### config.mk
export PLATFORM = asap7
export DESIGN_NAME = execute_stage
export DESIGN_NICKNAME = d
export VERILOG_FILES = /design/src/rtl/execute_stage.sv
export SDC_FILE = /design/constraint.sdc
export NUM_CORES = 1
export LEC_CHECK = 0
export BUFFER_PORTS_ARGS = -buffer_cell BUFx3_ASAP7_75t_R
export CAP_MARGIN = 0
export CORE_UTILIZATION = 55
export CORNER = BC
export DETAILED_ROUTE_END_ITERATION = 10
export PLACE_DENSITY = 0.87
export SETUP_SLACK_MARGIN = 20.0
export SYNTH_ARGS = -nofsm -noshare
export SYNTH_HDL_FRONTEND = slang
export SYNTH_SLANG_ARGS = --single-unit
### constraint.sdc
# times in ps, capacitances in fF
create_clock -name clk -period 600 [get_ports clk]
set_input_delay 30 -clock clk [delete_from_list [all_inputs] [get_ports clk]]
set_output_delay 30 -clock clk [all_outputs]
set_load 2 [all_outputs]
### src/rtl/execute_stage.sv
// execute_stage: EX stage with EX/MEM output register, single-cycle ALU and iterative MULTU/DIVU with HI/LO
module execute_stage #(
  parameter int MD_CYCLES = 32
) (
  input  logic        clk,
  input  logic        Reset,
  input  logic        InValid,
  input  logic [3:0]  ALUOp,
  input  logic [31:0] Operand1,
  input  logic [31:0] Operand2,
  input  logic [4:0]  Shamt,
  input  logic [31:0] StoreValueIn,
  input  logic        MemReadIn,
  input  logic        MemWriteIn,
  input  logic        RegWriteIn,
  input  logic [4:0]  DestRegIn,
  input  logic        Flush,
  output logic        Stall,
  output logic [31:0] ALUResult,
  output logic [31:0] StoreValue,
  output logic        EnableReadFromMemory,
  output logic        EnableWriteInMemory,
  output logic        RegWriteOut,
  output logic [4:0]  DestRegOut,
  output logic        OutValid,
  output logic        Zero
);
  localparam int CW = $clog2(MD_CYCLES);
  localparam logic [0:0] IDLE = 1'b0, BUSY = 1'b1;
  logic [0:0] state;
  logic [CW-1:0] counter;
  logic [31:0] hi, lo, md_a, alu, dsub;
  logic [63:0] md_p, md_nx;
  logic [32:0] msum, dsh;
  logic md_div, is_md, last, load, start, ge;
  always_comb begin
    alu = 32'd0;
    case (ALUOp)
      4'd0:  alu = Operand1 + Operand2;
      4'd1:  alu = Operand1 - Operand2;
      4'd2:  alu = Operand1 & Operand2;
      4'd3:  alu = Operand1 | Operand2;
      4'd4:  alu = Operand1 ^ Operand2;
      4'd5:  alu = ~(Operand1 | Operand2);
      4'd6:  alu = {31'd0, $signed(Operand1) < $signed(Operand2)};
      4'd7:  alu = {31'd0, Operand1 < Operand2};
      4'd8:  alu = Operand1 << Shamt;
      4'd9:  alu = Operand1 >> Shamt;
      4'd10: alu = $signed(Operand1) >>> Shamt;
      4'd13: alu = hi;
      4'd14: alu = lo;
      4'd15: alu = Operand2;
      default: alu = 32'd0;
    endcase
  end
  // md_p holds {acc, multiplier} for MULTU and {remainder, dividend/quotient} for DIVU
  assign msum  = {1'b0, md_p[63:32]} + (md_p[0] ? {1'b0, md_a} : 33'd0);
  assign dsh   = {md_p[63:32], md_p[31]};
  assign ge    = dsh >= {1'b0, md_a};
  assign dsub  = dsh[31:0] - md_a;
  assign md_nx = md_div ? {ge ? dsub : dsh[31:0], md_p[30:0], ge} : {msum, md_p[31:1]};
  assign is_md = ALUOp == 4'd11 || ALUOp == 4'd12;
  assign last  = state == BUSY && counter == CW'(MD_CYCLES - 1);
  assign Stall = Reset && !Flush && ((state == IDLE && InValid && is_md) || (state == BUSY && !last));
  assign load  = InValid && !Stall && !Flush && !is_md;
  assign start = state == IDLE && InValid && is_md && !Flush;
  always_ff @(posedge clk) begin
    if (!Reset) begin
      ALUResult <= '0;
      StoreValue <= '0;
      EnableReadFromMemory <= 1'b0;
      EnableWriteInMemory <= 1'b0;
      RegWriteOut <= 1'b0;
      DestRegOut <= '0;
      OutValid <= 1'b0;
      Zero <= 1'b0;
      hi <= '0;
      lo <= '0;
      state <= IDLE;
      counter <= '0;
      md_a <= '0;
      md_p <= '0;
      md_div <= 1'b0;
    end else begin
      ALUResult <= load ? alu : 32'd0;
      StoreValue <= load ? StoreValueIn : 32'd0;
      EnableReadFromMemory <= load && MemReadIn;
      EnableWriteInMemory <= load && MemWriteIn;
      RegWriteOut <= load && RegWriteIn;
      DestRegOut <= load ? DestRegIn : 5'd0;
      OutValid <= load;
      Zero <= load && alu == 32'd0;
      if (state == IDLE) begin
        if (start) begin
          state <= BUSY;
          counter <= '0;
          md_div <= ALUOp == 4'd12;
          md_a <= ALUOp == 4'd12 ? Operand2 : Operand1;
          md_p <= {32'd0, ALUOp == 4'd12 ? Operand1 : Operand2};
        end
      end else if (Flush) begin
        state <= IDLE;
        counter <= '0;
      end else begin
        md_p <= md_nx;
        counter <= counter + 1'b1;
        if (last) begin
          state <= IDLE;
          hi <= md_nx[63:32];
          lo <= md_nx[31:0];
        end
      end
    end
  end
endmodule
Word-level counts from Yosys, hierarchy flattened
Index checks and enable logic that the tools add are counted.
- add/subtract/negate cells: 5
- order comparisons: 3
- eq/ne operators: 17
- shift operators: 3
- muxes and demuxes: 16
- bitwise logic cells: 6
- reductions and logical operators: 27
- operators by type and width (cell ; count):
    $pmux 32 s14 ; 1
    $mux 64 ; 4
    $mux 32 ; 4
    $lt 32x32->1 ; 2
    $sub 32x32->32 ; 2
    $add 32x32->33 ; 1
    $ge 33x32->1 ; 1
    $add 32x32->32 ; 1
    $and 32x32->32 ; 1
    $eq 4x4->1 const B ; 8
    $logic_not 32->1 ; 1
    $not 32->32 ; 1
    $or 32x32->32 ; 1
    $shl 32x5->32 ; 1
    $shr 32x5->32 ; 1
    $sshr 32x5->32 ; 1
    $xor 32x32->32 ; 1
    $eq 4x3->1 const B ; 4
    $mux 5 ; 3
    $logic_and 1x1->1 ; 14
    $eq 4x2->1 const B ; 2
    $reduce_and 2->1 ; 3
    $add 5x1->5 const B ; 1
    $eq 5x5->1 const B ; 1
    other kinds (9) ; 17
- flip-flop bits (word level): 241
- input port bits: 117
- output and inout port bits: 75
- word-level logic and storage cells: 92

Logic depth before layout (Yosys ltp)
Gate-level depths: netlist of the first run.
- depth in word-level cells: 11
- gate-level depth with buffers: 19
- depth with buffers taken out: 14

Worst setup path before layout of the first run
No wires, ideal clock.
- path kind: register to register
- start point: reg md_p[0]
- end point: reg hi[29]
- data arrival time: 480.4 ps
- path slack: 110.4 ps
- cell stages (with the launch flop): 20
- buffers on the path: 5
- clock period less this slack: 489.6 ps
- path through: DFFHQNx1 -> BUFx2 -> BUFx2 -> BUFx2 -> BUFx2 -> BUFx2 -> OR3x1 -> FAx1 -> INVx1 -> AO21x1 -> AO221x1 -> AO21x1 -> OA211x2 -> OAI21x1 -> AO21x1 -> AO21x1 -> AO21x1 -> AND5x1 -> NOR3x1 -> AO32x1
- word-level cells in the longest chain between the ends: 3
- RTL lines (item ; line ; source):
    start: declaration ; 33 ; logic [63:0] md_p, md_nx;
    start signal: assignment ; 99 ; md_p <= {32'd0, ALUOp == 4'd12 ? Operand1 : Operand2};
    start signal: assignment ; 105 ; md_p <= md_nx;
    $mux 32 ; 57 ; assign msum = {1'b0, md_p[63:32]} + (md_p[0] ? {1'b0, md_a} : 33'd0);
    $add 32x32->33 ; 57 ;
    $mux 64 ; 61 ; assign md_nx = md_div ? {ge ? dsub : dsh[31:0], md_p[30:0], ge} : {msum, md_p[31:1]};
    end signal: assignment ; 109 ; hi <= md_nx[63:32];
    end: declaration ; 32 ; logic [31:0] hi, lo, md_a, alu, dsub;
Every way passes these cells.
A chain may end at the register's enable or synchronous reset.

Worst setup path in the final report of the first run
Same ends and word-level chain as after synthesis.

==> results_dict.tcl, run 1 <==
set metrics [dict create \
    status "complete, no violations" \
    clkPwrFrac_pct 24.7 \
    die_w_um 29.2 \
    nNetsFinal 3791 \
    drive_gt1_share_pct 43.6 \
    routed_via_density 9.59 \
    fin_skew_ps 8.37 \
    fp-row-count 100 \
    rsz0062_at_grt "false" \
    fin_tns_setup_ps 0 \
    p_int_mw 1.18 \
    swShare_pct 34.8 \
    wl_um 12800 \
    multiInputGateArea_um2 299 \
    layout_worst_path_cycle_share_pct 71.5 \
    clk_path_buf_depth 3 \
    postCtsSetupRepairBufs 0 \
    finalSetupViolCount 0 \
    relSlewSlack_pct 28.6 \
    hp-class "input port to flip-flop" \
    ant_nets 0 \
    critical_path_class "flip-flop to flip-flop" \
    period_minus_slack_ps 429 \
    syn-num-nets 3779 \
    hold_viol 0 \
    synth.top_cells.by_area "DFFHQNx1, OA211x2, AO21x1" \
    wl_per_cell_um 3.27 \
    r2r_start "md_p[0]" \
    synthArstFlopShare_pct 0 \
    ys_warn_count 1 \
    initial_core_util_pct 55.7 \
    crit_start "md_p[0]" \
    cts_made_buffers 14 \
    die_area_um2 855 \
    m4_length_um 2550 \
    portBuffers 191 \
    tightest_slew_ps 228 \
    root_buffer "BUFx8" \
    synth_xor_area_share_pct 7.11 \
    synth_cell_type_count 49 \
    seqPwrFrac_pct 34.6 \
    dr.pass1.iters 5 \
    syn_to_final_growth_pct 3.68 \
    final-instance-count-excl-fill 3928 \
    routabilityCongestion 0.783 \
    p_sw_uw 630 \
    drc 0 \
    dr.max_layer_used "M7" \
    grt_pass1_vias 31849 \
    maxCapViolCount 0 \
    leakage_nw 301 \
    fillCellCount 3529 \
    wl_m3_um 5830 \
    synth.largest_area_cell "DFFHQNx1" \
    syn_inst 3658 \
    die_h_um 29.2 \
    grt_first_pass_wirelength_um 18400 \
    grt_usage_pct 17.0 \
    regArea_um2 70.3 \
    yosys.area_share.simple_pct 28.1 \
    placed_cells 3785 \
    synth_compound_area_share_pct 34.6 \
    yosysSeqAreaShare_pct 17.2 \
    maxSlewViolCount 0 \
    p_per_area_nw_per_um2 4280 \
    core-area_um2 733 \
    ys_ff_latch 241 \
    clk_latency_ps 69 \
    arrival_ps 495 \
    first_iter_violations 1471 \
    clkTransAtPathRegs_ps 22 \
    fmax_mhz 2330 \
    crit_path_end_kind "flip-flop" \
    synth_comb_area_leader "compound AO/OA/AOI/OAI gates" \
    r2r_slack_ps 171 \
    overflow 0 \
    synth.cell_area_um2 408 \
    synth_fa_ha_area_share_pct 3.48 \
    num_antenna_cells 0 \
    ys.flop_type "DFFHQNx1" \
    hold_path_startpoint "StoreValueIn[31]" \
    num_vias 37678 \
    grt_max_degree 90 \
    vdd_drop_max_v 0.00515 \
    startpoint_type "flip-flop" \
    h-tree-depth 1 \
    crit_fanout 37 \
    worstPathRequired_ps 666 \
    ioPinCount 192 \
    cts.sinks 241 \
    drt-m2-wl_um 3480 \
    dpl.hpwl_um 9370 \
    cts_tree "done" \
    comb_power_share_pct 40.7 \
    avgSynthCellArea_um2 0.112 \
    synth_top_area_share_pct 17.2 \
]
metrics by stage:
step                area (um^2)  setup WS (ps)  total power [mW]  hold WS (ps)  util (%)
CTS                         423            174              1.79         0.511      57.7
floorplan                   408            110              1.26          29.5         -
finish                      423            171              1.81          2.73      57.7
global route                423            158              1.83          3.25      57.7
global placement            409            136              1.35          40.3      55.7
detailed placement          409            132              1.35          40.5      55.7
worst max-delay path, cell delays in order, from the launching register on:
cell,delay [ps]
DFFHQNx2,87
OR3x1,44
FAx1,27
INVx1,18
AO21x1,18
AO221x1,24
AO21x1,20
OA211x2,32
OAI21x1,16
AO21x1,23
AO21x1,19
AO21x1,22
AND5x1,33
NOR3x1,15
AO32x1,25
power groups by stage:
| stage | combinational (mW) | clock (mW) | sequential (mW) |
|---|---|---|---|
| after global placement | 0.697 | 0 | 0.648 |
| final | 0.737 | 0.447 | 0.627 |
| after floorplan | 0.614 | 0 | 0.643 |
| after detailed placement | 0.701 | 0 | 0.649 |
| after global routing | 0.747 | 0.459 | 0.628 |
| after CTS | 0.717 | 0.443 | 0.629 |
sequential cells by signal, summed over array words and instances, names as in the netlist, 5 cells and up:
name / flops
ALUResult: 32
DestRegOut: 5
StoreValue: 32
counter: 5
hi: 32
lo: 32
md_a: 32
md_p: 64
logic make-up (layout without fill, tap and decap cells):
group / after synthesis / count (layout)
buffers and inverters: 629 / 648
adders and majority gates: 106 / 106
DFF: 241 / 241
and+or+nand+nor: 1272 / 1272
xor gates and xnor gates: 181 / 181
AOI/OAI and AO/OA: 1229 / 1229
synthesized netlist by cell type, types with 64 or more instances:
| cell | number |
|---|---|
| OA21x2 | 236 |
| DFFHQNx1 | 241 |
| INVx1 | 281 |
| OR3x1 | 136 |
| MAJx2 | 102 |
| AND2x2 | 265 |
| NOR2x1 | 142 |
| AND3x1 | 214 |
| AO21x1 | 351 |
| XNOR2x2 | 140 |
| NAND2x1 | 287 |
| AO221x1 | 64 |
| OA211x2 | 267 |
| BUFx2 | 319 |
| OR2x2 | 98 |
layout by cell type, fill, tap and decap left out, types with 8 or more instances in the layout:
cell	synthesis	layout
AND2x2	265	265
AND3x1	214	214
AND4x1	47	47
AND5x1	16	16
AO211x2	8	8
AO21x1	351	351
AO221x1	64	64
AO22x1	23	23
AO32x1	32	32
AOI211x1	44	44
AOI21x1	41	41
AOI221x1	12	12
AOI22x1	12	12
BUFx16f	0	11
BUFx2	319	123
BUFx3	15	213
DFFHQNx1	241	239
INVx1	281	281
MAJx2	102	102
NAND2x1	287	286
NAND3x1	8	8
NOR2x1	142	142
OA211x2	267	267
OA21x2	236	236
OA222x2	22	22
OA22x2	24	24
OA33x2	12	12
OAI21x1	53	53
OAI22x1	13	13
OR2x2	98	98
OR3x1	136	136
OR4x1	36	36
OR5x1	12	12
XNOR2x2	140	140
XOR2x2	41	41
layout make-up:
class | count | share of cell area, %
multi-input combinational | 2788 | 70.7
sequential | 241 | 16.6
timing repair buffer | 339 | 6.68
inverter | 286 | 2.97
tap | 251 | 1.73
clock buffer | 19 | 1.06
clock inverter | 4 | 0.279
timing repair:
| action | in CTS | in global routing |
|---|---|---|
| gates resized for setup | 0 | 0 |
| hold buffers | 120 | 0 |
| endpoints found under the hold margin | 40 | 0 |
path summary, 6_finish.rpt:
check / end / cells after the start
worst min-delay path: StoreValue[31] / 5
worst max-delay path: hi[29] / 14
worst max register to register: hi[29] / 14
worst min register to register: counter[2] / 2
per-layer routing:
layer / vias to the layer above / track usage [%]
M3: 4770 / 32.8
M7: - / 0.390
M5: 83 / 6.32
M1: 13046 / -
M4: 748 / 6.97
M2: 19010 / 36.7
M6: 21 / 0.201
(Power assumes the default switching activity.)
==> inputs of run 2 (changes only) <==
Settings changed: ABC_AREA from default to 1.
Clock period 600 ps to 410 ps, I/O delays scaled along.
==> results_dict.tcl, run 2 <==
set metrics [dict create \
    whs_path_depth 5 \
    largest_register_ff_count 64 \
    regArea_um2 70.3 \
    num_antenna_cells 0 \
    fmax_mhz 2810 \
    ioPinCount 192 \
    hold_viol 0 \
    final-instance-count-excl-fill 4835 \
    clkTransAtPathRegs_ps 15 \
    cts.sinks 241 \
    yosysMostFrequentCell "NAND2x1" \
    placed_cells 4611 \
    p_total_mw 2.99 \
    crit_fanout 27 \
    syn_inst 4365 \
    wl_per_cell_um 2.87 \
    mostFrequentLayoutCells "NAND2x1, AOI21x1, INVx1" \
    ant_nets 0 \
    ys.flop_type "DFFHQNx1" \
    grt_first_pass_wirelength_um 20300 \
    dr.pass1.iters 4 \
    cts_made_buffers 16 \
    num_vias 39855 \
    startpoint_type "flip-flop" \
    min_to "md_a[21]" \
    routed_via_density 8.24 \
    post-route-util_pct 58.9 \
    initial_core_util_pct 55.4 \
    layout_worst_path_cycle_share_pct 86.7 \
    portBuffers 191 \
    synth_top_area_share_pct 15.1 \
    synthArstFlopShare_pct 0 \
    synth.cell_area_um2 464 \
    hold_path_startpoint "Operand2[21]" \
    postCtsSetupRepairBufs 0 \
    syn_to_final_growth_pct 6.39 \
    die_area_um2 964 \
    maxCapViolCount 0 \
    crit_chain "INVx2 -> NAND2x1 -> NAND2x1 -> INVx1 -> OAI21x1 -> NAND2x1 -> AOI21x1 -> NOR2x1 -> OAI21x1 -> AOI21x1 -> OAI21x1 -> AOI21x1 -> BUFx3 -> OAI21x1 -> AOI21x1 -> OAI21x1 -> AOI21x1" \
    leakage_nw 322 \
    fin_skew_ps 8.70 \
    worstPathRequired_ps 464 \
    clk_latency_ps 71 \
    hp-class "input port to flip-flop" \
    relSlewSlack_pct 30.4 \
    grt_usage_pct 16.9 \
    synth.largest_area_cell "DFFHQNx1" \
    routabilityCongestion 0.763 \
    critical_path_class "flip-flop to flip-flop" \
    ys_warn_count 1 \
    r2r_end "md_p[39]" \
    r2r_start "md_p[32]" \
    vdd_drop_max_v 0.00341 \
    arrival_ps 410 \
    h-tree-depth 1 \
    fin_tns_setup_ps 0 \
    fillCellCount 4264 \
    grt_pass1_vias 35511 \
    nNetsFinal 4678 \
    crit_slowest_cell "DFFHQNx1" \
    drc 0 \
    cts_tree "done" \
    p_per_area_nw_per_um2 6060 \
    tightest_slew_ps 223 \
    core-area_um2 838 \
    worstRegToRegCells 17 \
    yosysSeqAreaShare_pct 15.1 \
    die_h_um 31.0 \
    layout_commonest_cell "NAND2x1" \
    period_minus_slack_ps 355 \
    ys_ff_latch 241 \
    synth.top_cells.by_area "DFFHQNx1, AOI21x1, NAND2x1" \
    maxSlewViolCount 0 \
    first_iter_violations 870 \
    wl_um 13900 \
    multiInputGateArea_um2 346 \
    fp-row-count 107 \
    status "complete, no violations" \
    crit_path_end_kind "flip-flop" \
    yosys-top-cells-count "NAND2x1, AOI21x1, INVx1" \
    die_w_um 31.0 \
    rsz0062_at_grt "false" \
    synth_cell_type_count 43 \
    fin_ws_ps 54.6 \
    overflow 0 \
    grt_max_degree 79 \
    syn-num-nets 4486 \
    r2r_slack_ps 55 \
    cts_resized 0 \
    top_register "md_p" \
    finalSetupViolCount 0 \
    clk_path_buf_depth 3 \
    pre_cts_ws_ps 68.8 \
    drive_gt1_share_pct 23.4 \
    dpl.hpwl_um 11100 \
    max_stage_delay_ps 63 \
    avgSynthCellArea_um2 0.106 \
    root_buffer "BUFx8" \
]
==> run 2: how the worst max path moves through the flow <==
stage	startpoint	to
4_1_cts	md_p[0]	hi[31]
6_report	md_p[32]	md_p[39]
3_5_place_dp	md_p[0]	hi[31]
3_3_place_gp	md_p[0]	hi[31]
2_1_floorplan	md_p[0]	hi[23]
5_1_grt	md_p[32]	md_p[37]
==> run 2: metrics by stage <==
step	hold WS (ps)	cell area [um^2]
2_1_floorplan	21.1	464
3_3_place_gp	32.2	472
3_5_place_dp	32.3	472
4_1_cts	0.252	494
5_1_grt	2.65	494
6_report	2.70	494
==> run 2: repair_timing <==
action                                  in CTS  in global routing
endpoints found under the hold margin       77                  0
endpoints found under the setup margin       0                  0
hold buffers                               196                  0
==> run 2: cell type report <==
cell class / instances / share of cell area (%)
multi-input cells: 3285 / 70.1
flip-flops and latches: 241 / 14.2
repair buffers: 439 / 7.37
inverters: 574 / 5.22
well taps: 268 / 1.58
clock buffers: 21 / 1.20
clock inverters: 7 / 0.331
==> run 2: per-layer routing <==
| layer | wire [um] | part of all wire [%] | vias to the layer above | track usage [%] |
|---|---|---|---|---|
| M4 | 2470 | 18 | 586 | 7.70 |
| M6 | 25 | 0.18 | 4 | 0 |
| M7 | 15 | 0.11 | - | 0.162 |
| M5 | 806 | 5.8 | 36 | 6.07 |
| M2 | 3940 | 28 | 20865 | 34.2 |
| M3 | 6640 | 48 | 3725 | 34.4 |
| M1 | - | - | 14639 | - |
==> run 2: critical path: cells and delay by family, from the launching register on <==
kind / cells / cell delay, ps
flops: 1 / 63
buf+inv: 3 / 63
simple gates: 4 / 53
compound gates: 10 / 139
==> run 2: cell families after synthesis <==
family | after synthesis | share of synthesized area (%)
compound gates | 1620 | 39.0
xor+xnor | 132 | 4.57
fa+ha+maj | 9 | 0.317
buf+inv | 839 | 10.4
flops | 241 | 15.1
simple gates | 1524 | 30.7
==> run 2: report_power, final <==
group / internal [mW] / total, mW / switching, mW / leakage (nW)
clock: 0.423 / 0.801 / 0.378 / 6.64
combinational: 0.452 / 1.28 / 0.823 / 276
sequential: 0.904 / 0.916 / 0.0117 / 39.7
total: 1.78 / 2.99 / 1.21 / 322
==> inputs of run 3 (changes only) <==
Clock period 410 ps to 440 ps, I/O delays scaled along.
==> results_dict.tcl, run 3 (synthesis gave the netlist of run 2 again) <==
set metrics [dict create \
    grt_max_degree 98 \
    cts.sinks 241 \
    arrival_ps 430 \
    h-tree-depth 1 \
    layout_commonest_cell "NAND2x1" \
    worstPathRequired_ps 494 \
    startpoint_type "flip-flop" \
    worstRegToRegCells 15 \
    cts_tree "done" \
    overflow 0 \
    largest_register_ff_count 64 \
    grt_usage_pct 16.9 \
    postCtsSetupRepairBufs 0 \
    tightest_slew_ps 285 \
    routabilityCongestion 0.738 \
    finalSetupViolCount 0 \
    fmax_mhz 2660 \
    fin_tns_setup_ps 0 \
    r2r_start "md_p[0]" \
    r2r_slack_ps 64 \
    num_vias 40006 \
    crit_path_end_kind "flip-flop" \
    mostFrequentLayoutCells "NAND2x1, AOI21x1, INVx1" \
    portBuffers 191 \
    whs_path_depth 3 \
    drc 0 \
    relSlewSlack_pct 11.0 \
    crit_fanout 15 \
    die_area_um2 964 \
    routed_via_density 8.31 \
    r2r_end "md_p[59]" \
    die_w_um 31.0 \
    vdd_drop_max_v 0.00334 \
    leakage_nw 321 \
    wl_per_cell_um 2.90 \
    core-area_um2 838 \
    status "complete, no violations" \
    ctsHoldBuffers 178 \
    nNetsFinal 4655 \
    fin_ws_ps 63.9 \
    ant_nets 0 \
    cts_made_buffers 16 \
    num_antenna_cells 0 \
    fin_skew_ps 8.76 \
    drive_gt1_share_pct 23.0 \
    dr.pass1.iters 4 \
    dpl.hpwl_um 11100 \
    pre_cts_ws_ps 75.3 \
    grt_pass1_vias 35204 \
    min_to "md_p[20]" \
    cts_resized 0 \
    initial_core_util_pct 55.4 \
    clk_path_buf_depth 3 \
    hold_path_startpoint "Operand1[20]" \
    maxCapViolCount 0 \
    fp-row-count 107 \
    period_minus_slack_ps 376 \
    wl_um 13900 \
    top_register "md_p" \
    grt_first_pass_wirelength_um 20200 \
    first_iter_violations 772 \
    ioPinCount 192 \
    die_h_um 31.0 \
    hold_viol 0 \
    p_per_area_nw_per_um2 5650 \
    layout_worst_path_cycle_share_pct 85.5 \
    rsz0062_at_grt "false" \
    root_buffer "BUFx8" \
    syn_to_final_growth_pct 6.04 \
    maxSlewViolCount 0 \
    clk_latency_ps 71 \
    clkTransAtPathRegs_ps 16 \
    critical_path_class "flip-flop to flip-flop" \
    hp-class "input port to flip-flop" \
]
[run 3: changes by cell type in the layout (fill, tap and decap cells not counted)]
cell / previous run / this run
CKINVDCx8: 1 / 0
INVx8: 1 / 0
INVx5: 2 / 3
BUFx3: 229 / 222
CKINVDCx5p33: 2 / 1
CKINVDCx6p67: 0 / 2
BUFx6f: 14 / 16
BUFx2: 196 / 179
BUFx4f: 2 / 1
[run 3: through the flow]
step | power [mW] | utilization, % | std cells | cell area [um^2] | hold slack [ps]
floorplan | 1.86 | - | 4365 | 464 | 22.6
global placement | 2.00 | 56.3 | 4606 | 471 | 33.7
CTS | 2.75 | 58.7 | 4812 | 492 | 0.0889
detailed placement | 2.01 | 56.3 | 4606 | 471 | 33.9
finish | 2.78 | 58.7 | 4812 | 492 | 1.69
global route | 2.83 | 58.7 | 4812 | 492 | 0.767
[run 3: layout make-up]
type / count / area, um^2
fill: 4270 / 346
clock inverter: 7 / 1.65
multi-input combinational: 3285 / 346
inverter: 574 / 25.8
clock buffer: 21 / 5.88
sequential: 241 / 70.3
tap: 268 / 7.81
timing repair buffer: 416 / 34.7
[run 3: how the worst max path moves through the flow]
stage / from / to / slack [ps]
after detailed placement: md_p[0] / md_p[59] / 75
after floorplan: md_p[0] / hi[23] / 111
after global placement: md_p[0] / hi[31] / 80
final: md_p[0] / md_p[59] / 64
after CTS: md_p[0] / md_p[59] / 69
after global routing: md_p[0] / hi[31] / 54
[run 3: worst max-delay path: stages (launching register included)]
cell,delay (ps)
DFFHQNx1,71
BUFx3,40
OR3x2,37
FAx1,27
NAND3x1,17
AOI21x1,18
AOI21x1,18
NOR2x1,21
OAI21x1,15
AOI21x1,12
AOI21x1,13
AOI21x1,16
OAI21x1,10
AOI21x1,15
OAI21x1,12
AOI21x1,13
[run 3: power breakdown]
part	internal [mW]	switching (mW)
Sequential	0.843	0.0109
Combinational	0.419	0.767
Clock	0.391	0.348
[run 3: per-layer routing]
layer	vias up	global-route usage [%]	wire, um
M4	563	7.38	2460
M3	3785	34.4	6670
M6	12	0.0387	43
M7	-	0.196	23
M1	14591	-	-
M5	46	5.61	768
M2	21009	34.9	3970
